### config.mk
export PLATFORM = asap7
export DESIGN_NAME = stopwatch_seq
export DESIGN_NICKNAME = d
export VERILOG_FILES = /design/src/rtl/stopwatch_seq_pkg.sv /design/src/rtl/stopwatch_seq_tick_prescaler.sv /design/src/rtl/stopwatch_seq.sv
export SDC_FILE = /design/constraint.sdc
export NUM_CORES = 1
export LEC_CHECK = 0
export ABC_AREA = 0
export CAP_MARGIN = 40
export CORE_AREA = 1 1 5.1 5.3
export CORNER = BC
export CTS_BUF_LIST = BUFx2_ASAP7_75t_R
export DETAILED_ROUTE_END_ITERATION = 6
export DIE_AREA = 0 0 6.1 6.3
export DONT_BUFFER_PORTS = 1
export HOLD_SLACK_MARGIN = 12.0
export PLACE_DENSITY = 0.67
export SLEW_MARGIN = 20
export SYNTH_ARGS = -nofsm -noshare
export SYNTH_HDL_FRONTEND = slang
export SYNTH_SLANG_ARGS = --single-unit
### constraint.sdc
# times in ps, capacitances in fF
create_clock -name clk -period 160 [get_ports clk]
set_input_delay 40 -clock clk [delete_from_list [all_inputs] [get_ports clk]]
set_output_delay 40 -clock clk [all_outputs]
set_load 2 [all_outputs]
### src/rtl/stopwatch_seq_pkg.sv
// Shared definitions for the stopwatch sequencer, its datapath and benches.
// Latency: n/a (types and constants only).
// Backpressure: n/a.
package stopwatch_seq_pkg;

    // Sequencer state encoding; the datapath decodes these values directly.
    typedef enum logic [1:0] {
        ST_IDLE  = 2'd0,
        ST_RUN   = 2'd1,
        ST_PAUSE = 2'd2,
        ST_SPLIT = 2'd3
    } sw_state_e;

    localparam int DEF_TICK_DIV  = 4;
    localparam int DEF_LAP_DEPTH = 4;

endpackage

### src/rtl/stopwatch_seq_tick_prescaler.sv
// Divides clk down to a one-cycle count tick every TICK_DIV enabled cycles.
// Latency: tick is a decode of the phase register, high in the last enabled cycle of each period.
// Backpressure: none; holding en low freezes the phase, clr forces it back to zero.
//
// Ports:
//   clk, reset : system clock, synchronous active-low reset
//   en         : advance the phase this cycle (counting active)
//   clr        : force the phase to zero (sequencer idle)
//   tick       : one-cycle count-advance pulse
module tick_prescaler #(
    parameter int TICK_DIV = 4
) (
    input  logic clk,
    input  logic reset,
    input  logic en,
    input  logic clr,
    output logic tick
);

    localparam int PW = (TICK_DIV > 2) ? $clog2(TICK_DIV) : 1;
    localparam logic [PW-1:0] LAST = PW'(TICK_DIV - 1);

    logic [PW-1:0] phase_q;
    logic [PW-1:0] phase_d;

    always_comb begin
        phase_d = phase_q;
        if (clr) begin
            phase_d = '0;
        end else if (en) begin
            phase_d = (phase_q == LAST) ? '0 : phase_q + PW'(1);
        end
    end

    // Phase only moves while enabled, so a pause keeps the partial period.
    assign tick = en && !clr && (phase_q == LAST);

    always_ff @(posedge clk) begin
        if (!reset) begin
            phase_q <= '0;
        end else begin
            phase_q <= phase_d;
        end
    end

endmodule

### src/rtl/stopwatch_seq.sv
// Stopwatch sequencer: start/stop/split FSM, lap buffer pointer, overflow flag and tick prescaler.
// Latency: a trig/split pulse sampled at an edge changes the outputs right after that edge.
// Backpressure: none; a split against a full lap buffer sets the sticky lap_ovf instead of writing.
//
// Ports:
//   clk, reset      : system clock, synchronous active-low reset
//   trig, split     : debounced one-cycle start/stop and split/clear pulses
//   init_regs       : hold datapath counters at zero (idle)
//   count_enabled   : counting active (run or split)
//   tick            : one-cycle count-advance pulse
//   freeze_display  : show the latched lap value instead of the live count
//   lap_wr_en/addr  : one-cycle lap memory write strobe and its address
//   lap_count/full  : laps stored, buffer full
//   lap_ovf         : sticky, split attempted while full
module stopwatch_seq
    import stopwatch_seq_pkg::*;
#(
    parameter int TICK_DIV  = DEF_TICK_DIV,
    parameter int LAP_DEPTH = DEF_LAP_DEPTH
) (
    input  logic                         clk,
    input  logic                         reset,
    input  logic                         trig,
    input  logic                         split,
    output logic                         init_regs,
    output logic                         count_enabled,
    output logic                         tick,
    output logic                         freeze_display,
    output logic                         lap_wr_en,
    output logic [$clog2(LAP_DEPTH)-1:0] lap_wr_addr,
    output logic [$clog2(LAP_DEPTH):0]   lap_count,
    output logic                         lap_full,
    output logic                         lap_ovf
);

    localparam int AW = $clog2(LAP_DEPTH);
    localparam int CW = AW + 1;
    localparam logic [CW-1:0] FULL_CNT = CW'(LAP_DEPTH);

    sw_state_e     state_q, state_d;
    logic          lap_wr_en_q, lap_wr_en_d;
    logic [AW-1:0] lap_wr_addr_q, lap_wr_addr_d;
    logic [CW-1:0] lap_count_q, lap_count_d;
    logic          lap_ovf_q, lap_ovf_d;

    logic          capture;
    logic          ovf_set;
    logic          clear_laps;

    assign lap_full = (lap_count_q == FULL_CNT);

    // Next-state logic; trig is tested first everywhere so it wins over split.
    always_comb begin
        state_d    = state_q;
        capture    = 1'b0;
        ovf_set    = 1'b0;
        clear_laps = 1'b0;
        case (state_q)
            ST_IDLE: begin
                if (trig) state_d = ST_RUN;
            end
            ST_RUN: begin
                if (trig) begin
                    state_d = ST_PAUSE;
                end else if (split) begin
                    state_d = ST_SPLIT;
                    // A full buffer still freezes the display; the lap is lost.
                    if (lap_full) ovf_set = 1'b1;
                    else          capture = 1'b1;
                end
            end
            ST_SPLIT: begin
                if (trig)       state_d = ST_PAUSE;
                else if (split) state_d = ST_RUN;
            end
            ST_PAUSE: begin
                if (trig) begin
                    state_d = ST_RUN;
                end else if (split) begin
                    state_d    = ST_IDLE;
                    clear_laps = 1'b1;
                end
            end
            default: state_d = ST_IDLE;
        endcase
    end

    // Lap pointer: the write goes to the pre-increment count, so the address
    // can never exceed LAP_DEPTH-1 while writes are blocked when full.
    always_comb begin
        lap_wr_en_d   = capture;
        lap_wr_addr_d = lap_wr_addr_q;
        lap_count_d   = lap_count_q;
        lap_ovf_d     = lap_ovf_q | ovf_set;
        if (clear_laps) begin
            lap_wr_addr_d = '0;
            lap_count_d   = '0;
            lap_ovf_d     = 1'b0;
        end else if (capture) begin
            lap_wr_addr_d = lap_count_q[AW-1:0];
            lap_count_d   = lap_count_q + CW'(1);
        end
    end

    always_ff @(posedge clk) begin
        if (!reset) begin
            state_q       <= ST_IDLE;
            lap_wr_en_q   <= 1'b0;
            lap_wr_addr_q <= '0;
            lap_count_q   <= '0;
            lap_ovf_q     <= 1'b0;
        end else begin
            state_q       <= state_d;
            lap_wr_en_q   <= lap_wr_en_d;
            lap_wr_addr_q <= lap_wr_addr_d;
            lap_count_q   <= lap_count_d;
            lap_ovf_q     <= lap_ovf_d;
        end
    end

    assign init_regs      = (state_q == ST_IDLE);
    assign count_enabled  = (state_q == ST_RUN) || (state_q == ST_SPLIT);
    assign freeze_display = (state_q == ST_SPLIT);
    assign lap_wr_en      = lap_wr_en_q;
    assign lap_wr_addr    = lap_wr_addr_q;
    assign lap_count      = lap_count_q;
    assign lap_ovf        = lap_ovf_q;

    // Phase is cleared while idle so every fresh start gets a full first period.
    tick_prescaler #(
        .TICK_DIV (TICK_DIV)
    ) u_prescaler (
        .clk   (clk),
        .reset (reset),
        .en    (count_enabled),
        .clr   (init_regs),
        .tick  (tick)
    );

endmodule
==> results.py, run 1 <==
metrics = {
    "place": {
        "placed_area_um2": 8.952,
        "portBuffers": 0,
        "hpwl_um": 101.8,
        "gp_congestion": 0.4887,
    },
    "floorplan": {
        "die_height_um": 6.300,
        "start_util_pct": 49.60,
        "ios": 16,
        "die_w_um": 6.100,
        "core_area_um2": 16.40,
        "die_area_um2": 38.43,
        "rows": 15,
    },
    "global_route": {
        "grt_pass1_wl_um": 226,
        "grt_max_degree": 8,
        "grtUsageTotal_pct": 4.968,
        "grt_overflow": 0,
        "grt_pass1_vias": 491,
    },
    "detailed_routing": {
        "drc_errors": 0,
        "vias": 522,
        "ant_nets": 0,
        "wl_per_cell_um": 1.350,
        "drt-initial-drc-count": 3,
        "routed_via_density": 5.068,
        "wl_um": 139,
        "drt_pre_antenna_iters": 2,
    },
    "sta": {
        "setup_viol": 0,
        "tightest_slew_ps": 41.54,
        "finalMaxSlewViolations": 0,
        "relSlewSlack_pct": 87.02,
        "post-route-period-util_pct": 98.52,
        "min_period_ps": 157.6,
        "max_freq_mhz": 6344,
        "finalClockSkew_ps": 1.728,
        "hold_violations": 0,
        "rsz0062_at_grt": "yes",
    },
    "cells_and_area": {
        "fin_area_um2": 9.783,
        "finalNetCount": 78,
        "fin_util_pct": 59.64,
        "diodes": 0,
        "area_delta_synth_final_pct": 20.25,
        "final_layout_size_suffix_gt1_share_pct": 43.84,
        "n_fill_cell": 93,
    },
    "synth": {
        "ys_warn_count": 1,
        "synth.top_cells.by_count": "11 x DFFHQNx1, 9 x INVx1, 5 x NAND2x1",
        "synthDistinctLibCells": 21,
        "yosysTopAreaCell": "DFFHQNx1",
        "synth_area_leaders": "DFFHQNx1 39%, NAND2x1 5.4%, OA21x2 5.0%",
        "syn_avg_cell_area_um2": 0.1291,
        "yosysSeqAreaShare_pct": 39.43,
        "synth_most_common_cell": "DFFHQNx1",
        "synth_top_area_share_pct": 39.43,
        "synth-seq-cells": 11,
        "syn_nets": 67,
        "synth_flop_cell": "DFFHQNx1",
        "postSynthCellCount": 63,
        "syn-cell-area_um2": 8.136,
        "ys_async_sr_fraction_pct": 0,
    },
    "cts": {
        "cts_max_level": 1,
        "cts_made_buffers": 3,
        "root_buffer": "BUFx2",
        "clk-insertion-delay-late_ps": 30,
        "clockBufferDepth": 2,
        "clock_sinks": 11,
        "cts.clk_slew.worst_paths_ps": 16,
        "tritoncts": "done",
    },
    "setup_path": {
        "worst-path-buf-inv": 2,
        "required_ps": 120,
        "cp_slowest_stage_delay_ps": 42,
        "critPathTopFamily": "flip-flops",
        "arrival_ps": 118,
        "critical_path.slowest_cell": "DFFHQNx1",
        "end_kind": "output pin",
        "setup.worst_path.class": "register to output pin",
        "cp_max_fo": 4,
        "crit_chain": "BUFx6f > OR3x1 > INVx2",
        "start_kind": "register",
    },
    "power": {
        "p_per_area_nw_per_um2": 21580,
        "leakage_nw": 6.458,
        "max-vdd-ir-drop_uv": 3808,
        "p_total_w": 0.0002111,
    },
    "min_path": {
        "holdCritPathClass": "primary input to register",
    },
    "outcome": {
        "status": "finished, final reports clean",
    },
    "run": {
        "maxCapViolCount": 0,
    },
}
## layout make-up
class / count / area [um^2] / share of cell area (%)
Multi-Input combinational cell: 38 / 3.951 / 40.39
Sequential cell: 11 / 3.222 / 32.94
Tap cell: 30 / 0.8748 / 8.942
Timing Repair Buffer: 9 / 0.8311 / 8.495
Inverter: 11 / 0.6124 / 6.259
Clock buffer: 4 / 0.2916 / 2.981
## worst reg2reg max path: cells and delay by family (launching register included)
family,cells,stage delay (ps)
compound gates,1,27
simple gates,2,41
buf+inv,3,40
flops,1,43
## cells in the final DEF (no fill, tap or decap), types with 2 or more instances in the layout
master / instances
OA21x2: 4
BUFx3: 7
INVx1: 8
AOI21x1: 2
AND2x2: 4
DFFHQNx1: 10
NOR2x1: 3
AND3x1: 4
INVx2: 2
OR4x1: 2
NAND2x1: 5
BUFx2: 5
OA211x2: 3
OR3x1: 4
AND2x4: 2
## metrics by stage
step	TNS, ps	worst slack [ps]	cells	hold WS (ps)
2_1_floorplan	0	17.11	63	40.23
3_3_place_gp	0	9.773	93	40.94
3_5_place_dp	0	8.195	93	40.97
4_1_cts	0	0.7621	101	13.85
5_1_grt	-2.069	-2.069	103	12.54
6_report	0	2.365	103	14.35
## report_power, final
part	switching, W	internal [W]
combinational	0.0000152	0.0000164
clock	0.0000364	0.0000332
sequential	0.00000267	0.000107
## path summary, 6_finish.rpt
kind | slack [ps] | start | cells after the start | end
max | 2 | state_q[0]$_SDFFE_PN0P_ | 3 | tick
max reg2reg | 8 | state_q[0]$_SDFFE_PN0P_ | 6 | lap_wr_addr[0]$_SDFFE_PP0P_
min | 14 | trig | 2 | state_q[1]$_SDFFE_PN0P_
min reg2reg | 53 | lap_wr_addr[1]$_SDFFE_PP0P_ | 2 | lap_wr_addr[1]$_SDFFE_PP0P_
## flip-flops by register name, summed over array words and instances (netlist names)
| register | count |
|---|---|
| lap_ovf | 1 |
| lap_wr_addr | 2 |
| lap_count | 3 |
| u_prescaler.phase_q | 2 |
| lap_wr_en | 1 |
| state_q | 2 |
## cells by family after synthesis
group                  after synthesis  synth area share, %
AND/OR/NAND/NOR                     26                30.82
buffers and inverters               14                12.01
flip-flops                          11                39.43
AO/OA/AOI/OAI                       10                13.62
XOR/XNOR                             2                4.122
## repair_timing
action                     CTS  global route
setup buffers                3             2
pin swaps                    0             1
resized for setup            1             1
hold endpoints to repair     2             0
hold buffers                 1             0
setup endpoints to repair    2             2
## per-layer routing
metal / vias up / share of wire [%] / track usage [%] / wire (um)
M3: 34 / 43 / 8.055 / 60
M6: 0 / 0 / 0 / 0
M4: 13 / 10 / 3.440 / 14
M7: - / 0 / 0 / 0
M5: 0 / 7.2 / 3.482 / 10
M2: 255 / 38 / 9.990 / 53
M1: 220 / - / - / -
Note: power is estimated with default switching activity, not from simulation.
==> run 2, diff against run 1 <==
--- a/config.mk
+++ b/config.mk
@@ -14,8 +14,10 @@
 export DIE_AREA = 0 0 6.1 6.3
 export DONT_BUFFER_PORTS = 1
 export HOLD_SLACK_MARGIN = 12.0
-export PLACE_DENSITY = 0.67
+export PLACE_DENSITY = 0.65
 export SLEW_MARGIN = 20
 export SYNTH_ARGS = -nofsm -noshare
 export SYNTH_HDL_FRONTEND = slang
+export SYNTH_HIERARCHICAL = 1
+export SYNTH_MINIMUM_KEEP_SIZE = 0
 export SYNTH_SLANG_ARGS = --single-unit
==> results.py, run 2 <==
metrics = {
    "outcome": {
        "status": "complete, but fails checks",
        "violations": "setup timing",
    },
    "synth": {
        "synth_most_common_cell": "DFFHQNx1",
        "syn_nets": 68,
        "ys_warn_count": 33,
        "ys_async_sr_fraction_pct": 0,
        "syn_avg_cell_area_um2": 0.1230,
        "synth-simple-area-share_pct": 27.78,
        "synth_comb_area_leader": "simple AND/OR/NAND/NOR gates",
        "syn-cell-area_um2": 7.873,
        "synth_top_area_share_pct": 40.74,
        "synthDistinctLibCells": 24,
        "synth_area_leaders": "DFFHQNx1 41%, AND2x2 6.7%, AO21x1 5.6%",
        "synth-seq-cells": 11,
        "yosysTopAreaCell": "DFFHQNx1",
        "synth_compound_area_share_pct": 15.19,
        "synthAdderAreaFrac_pct": 0,
        "yosysSeqAreaShare_pct": 40.74,
        "synth_flop_cell": "DFFHQNx1",
        "synth_xor_area_share_pct": 4.259,
        "synth.top_cells.by_count": "11 x DFFHQNx1, 10 x INVx1, 6 x AND2x2",
        "postSynthCellCount": 64,
    },
    "power": {
        "p_per_area_nw_per_um2": 21260,
        "max-vdd-ir-drop_uv": 4544,
        "leakage_nw": 6.696,
        "p_comb_share_pct": 15.8,
        "p_switching_w": 0.00005485,
        "intPower_w": 0.0001569,
        "p_total_w": 0.0002117,
        "seqPwrFrac_pct": 51.3,
        "p_clk_share_pct": 32.9,
        "p_sw_share_pct": 25.90,
    },
    "run": {
        "maxCapViolCount": 0,
    },
    "global_route": {
        "grtUsageTotal_pct": 4.681,
        "grt_overflow": 0,
        "grt_max_degree": 8,
        "grt_pass1_wl_um": 216,
        "grt_pass1_vias": 524,
    },
    "cells_and_area": {
        "diodes": 0,
        "fin_cells": 105,
        "largest_reg_flops": 3,
        "finalNetCount": 80,
        "area_delta_synth_final_pct": 26.48,
        "final_common_cell": "DFFHQNx1",
        "n_fill_cell": 87,
        "final_cell_mix": "11 x DFFHQNx1, 9 x INVx1, 6 x AND2x2",
        "final_layout_size_suffix_gt1_share_pct": 49.33,
    },
    "detailed_routing": {
        "wl_m4_um": 17,
        "routed_via_density": 5.133,
        "drt_pre_antenna_iters": 2,
        "wl_um": 136,
        "drt-initial-drc-count": 9,
        "vias": 539,
        "wl_m3_um": 65,
        "drc_errors": 0,
        "wl_per_cell_um": 1.295,
        "ant_nets": 0,
        "wl_m2_um": 46,
    },
    "setup_path": {
        "crit_path_end": "tick",
        "rr_endpoint": "lap_count[2]$_SDFFE_PP0P_",
        "critical_path.slowest_cell": "DFFHQNx1",
        "setup.worst_path.start": "state_q[0]$_SDFFE_PN0P_",
        "cp_max_fo": 4,
        "r2r_slack_ps": -6,
        "arrival_ps": 138,
        "crit_chain": "BUFx6f > INVx6 > INVx4 > OR4x2 > INVx2",
        "required_ps": 120,
        "setup.worst_path.class": "register to output pin",
        "r2r-start": "state_q[0]$_SDFFE_PN0P_",
        "cp_slowest_stage_delay_ps": 41,
        "end_kind": "output pin",
        "start_kind": "register",
        "reg2regPathDepth": 7,
    },
    "cts": {
        "clk-insertion-delay-late_ps": 30,
        "clock_sinks": 11,
        "tritoncts": "done",
        "clockBufferDepth": 2,
        "cts.clk_slew.worst_paths_ps": 16,
        "cts_max_level": 1,
        "cts_made_buffers": 3,
        "root_buffer": "BUFx2",
    },
    "floorplan": {
        "ios": 16,
        "start_util_pct": 48.00,
        "rows": 15,
        "die_w_um": 6.100,
        "core_area_um2": 16.40,
        "die_height_um": 6.300,
        "die_area_um2": 38.43,
    },
    "sta": {
        "post-route-period-util_pct": 111.4,
        "tightest_slew_ps": 33.63,
        "relSlewSlack_pct": 89.49,
        "finalClockSkew_ps": 1.512,
        "min_period_ps": 178.2,
        "setup_ws_ps": -18.19,
        "setup_viol": 6,
        "rsz0062_at_grt": "yes",
        "finalMaxSlewViolations": 0,
        "hold_violations": 0,
        "max_freq_mhz": 5612,
    },
    "place": {
        "hpwl_um": 96.40,
        "placed_cells": 96,
        "gp_congestion": 0.4983,
        "dp_slack_ps": 11.66,
        "portBuffers": 0,
    },
    "min_path": {
        "holdCritPathClass": "primary input to register",
    },
}
## run 2: changes by cell type after synthesis, moves of 2 or more
cell | previous run | this run
AND2x2 | 4 | 6
AO21x1 | 0 | 5
OA211x2 | 3 | 1
INVx2 | 1 | 3
NAND2x1 | 5 | 1
## run 2: area by class of cell
class | count | area, um^2 | share of cell area, %
Multi-Input combinational cell | 37 | 3.951 | 39.68
Inverter | 15 | 0.8311 | 8.346
Sequential cell | 11 | 3.208 | 32.21
Timing Repair Buffer | 8 | 0.8019 | 8.053
Clock buffer | 4 | 0.2916 | 2.928
Tap cell | 30 | 0.8748 | 8.785
## run 2: timing repair
action / 4_1_cts / 5_1_grt
setup buffers: 2 / 2
hold buffers: 1 / 0
pin swaps: 1 / 5
gates resized for setup: 2 / 6
setup endpoints to repair: 2 / 5
hold endpoints to repair: 5 / 0
## run 2: through the flow
step	util (%)	area (um^2)	hold slack, ps	setup TNS [ps]
global placement	54.40	8.923	40.39	0
CTS	57.87	9.492	14.04	-24.80
detailed placement	54.40	8.923	40.40	0
floorplan	-	7.873	39.46	0
global route	60.71	9.958	12.55	-72.22
finish	60.71	9.958	14.56	-42.24
## run 2: cell families after synthesis
kind of cell | Yosys count
AND/OR/NAND/NOR | 23
buffers and inverters | 16
AO/OA/AOI/OAI | 12
flip-flops | 11
XOR/XNOR | 2
## run 2: power groups by stage
| stage | clock network, W | registers (W) | logic, W |
|---|---|---|---|
| 2_1_floorplan | 0 | 0.000112 | 0.0000227 |
| 3_3_place_gp | 0 | 0.000112 | 0.0000265 |
| 3_5_place_dp | 0 | 0.000112 | 0.0000266 |
| 4_1_cts | 0.0000707 | 0.000109 | 0.0000289 |
| 5_1_grt | 0.0000754 | 0.000109 | 0.0000346 |
| 6_report | 0.0000697 | 0.000109 | 0.0000334 |
## run 2: how the worst min path moves through the flow
| stage | startpoint | endpoint | slack (ps) | cells after the start |
|---|---|---|---|---|
| 5_1_grt | trig | state_q[1]$_SDFFE_PN0P_ | 13 | 2 |
| 4_1_cts | trig | state_q[1]$_SDFFE_PN0P_ | 14 | 2 |
| 2_1_floorplan | reset | lap_wr_en$_SDFF_PN0_ | 39 | 1 |
| 3_5_place_dp | reset | lap_wr_en$_SDFF_PN0_ | 40 | 1 |
| 3_3_place_gp | reset | lap_wr_en$_SDFF_PN0_ | 40 | 1 |
| 6_report | trig | state_q[1]$_SDFFE_PN0P_ | 15 | 2 |
## run 2: per-layer routing
layer,up-vias,global-route usage [%],part of all wire (%)
M6,0,0,0
M1,225,-,-
M4,12,4.243,13
M2,271,7.637,34
M7,-,0,0
M3,31,9.113,48
M5,0,2.176,4.4
## run 2: critical path: cells and delay by family, from the launching register on
kind / cells / cell delay [ps]
buf+inv: 4 / 38
simple gates: 1 / 28
flops: 1 / 41
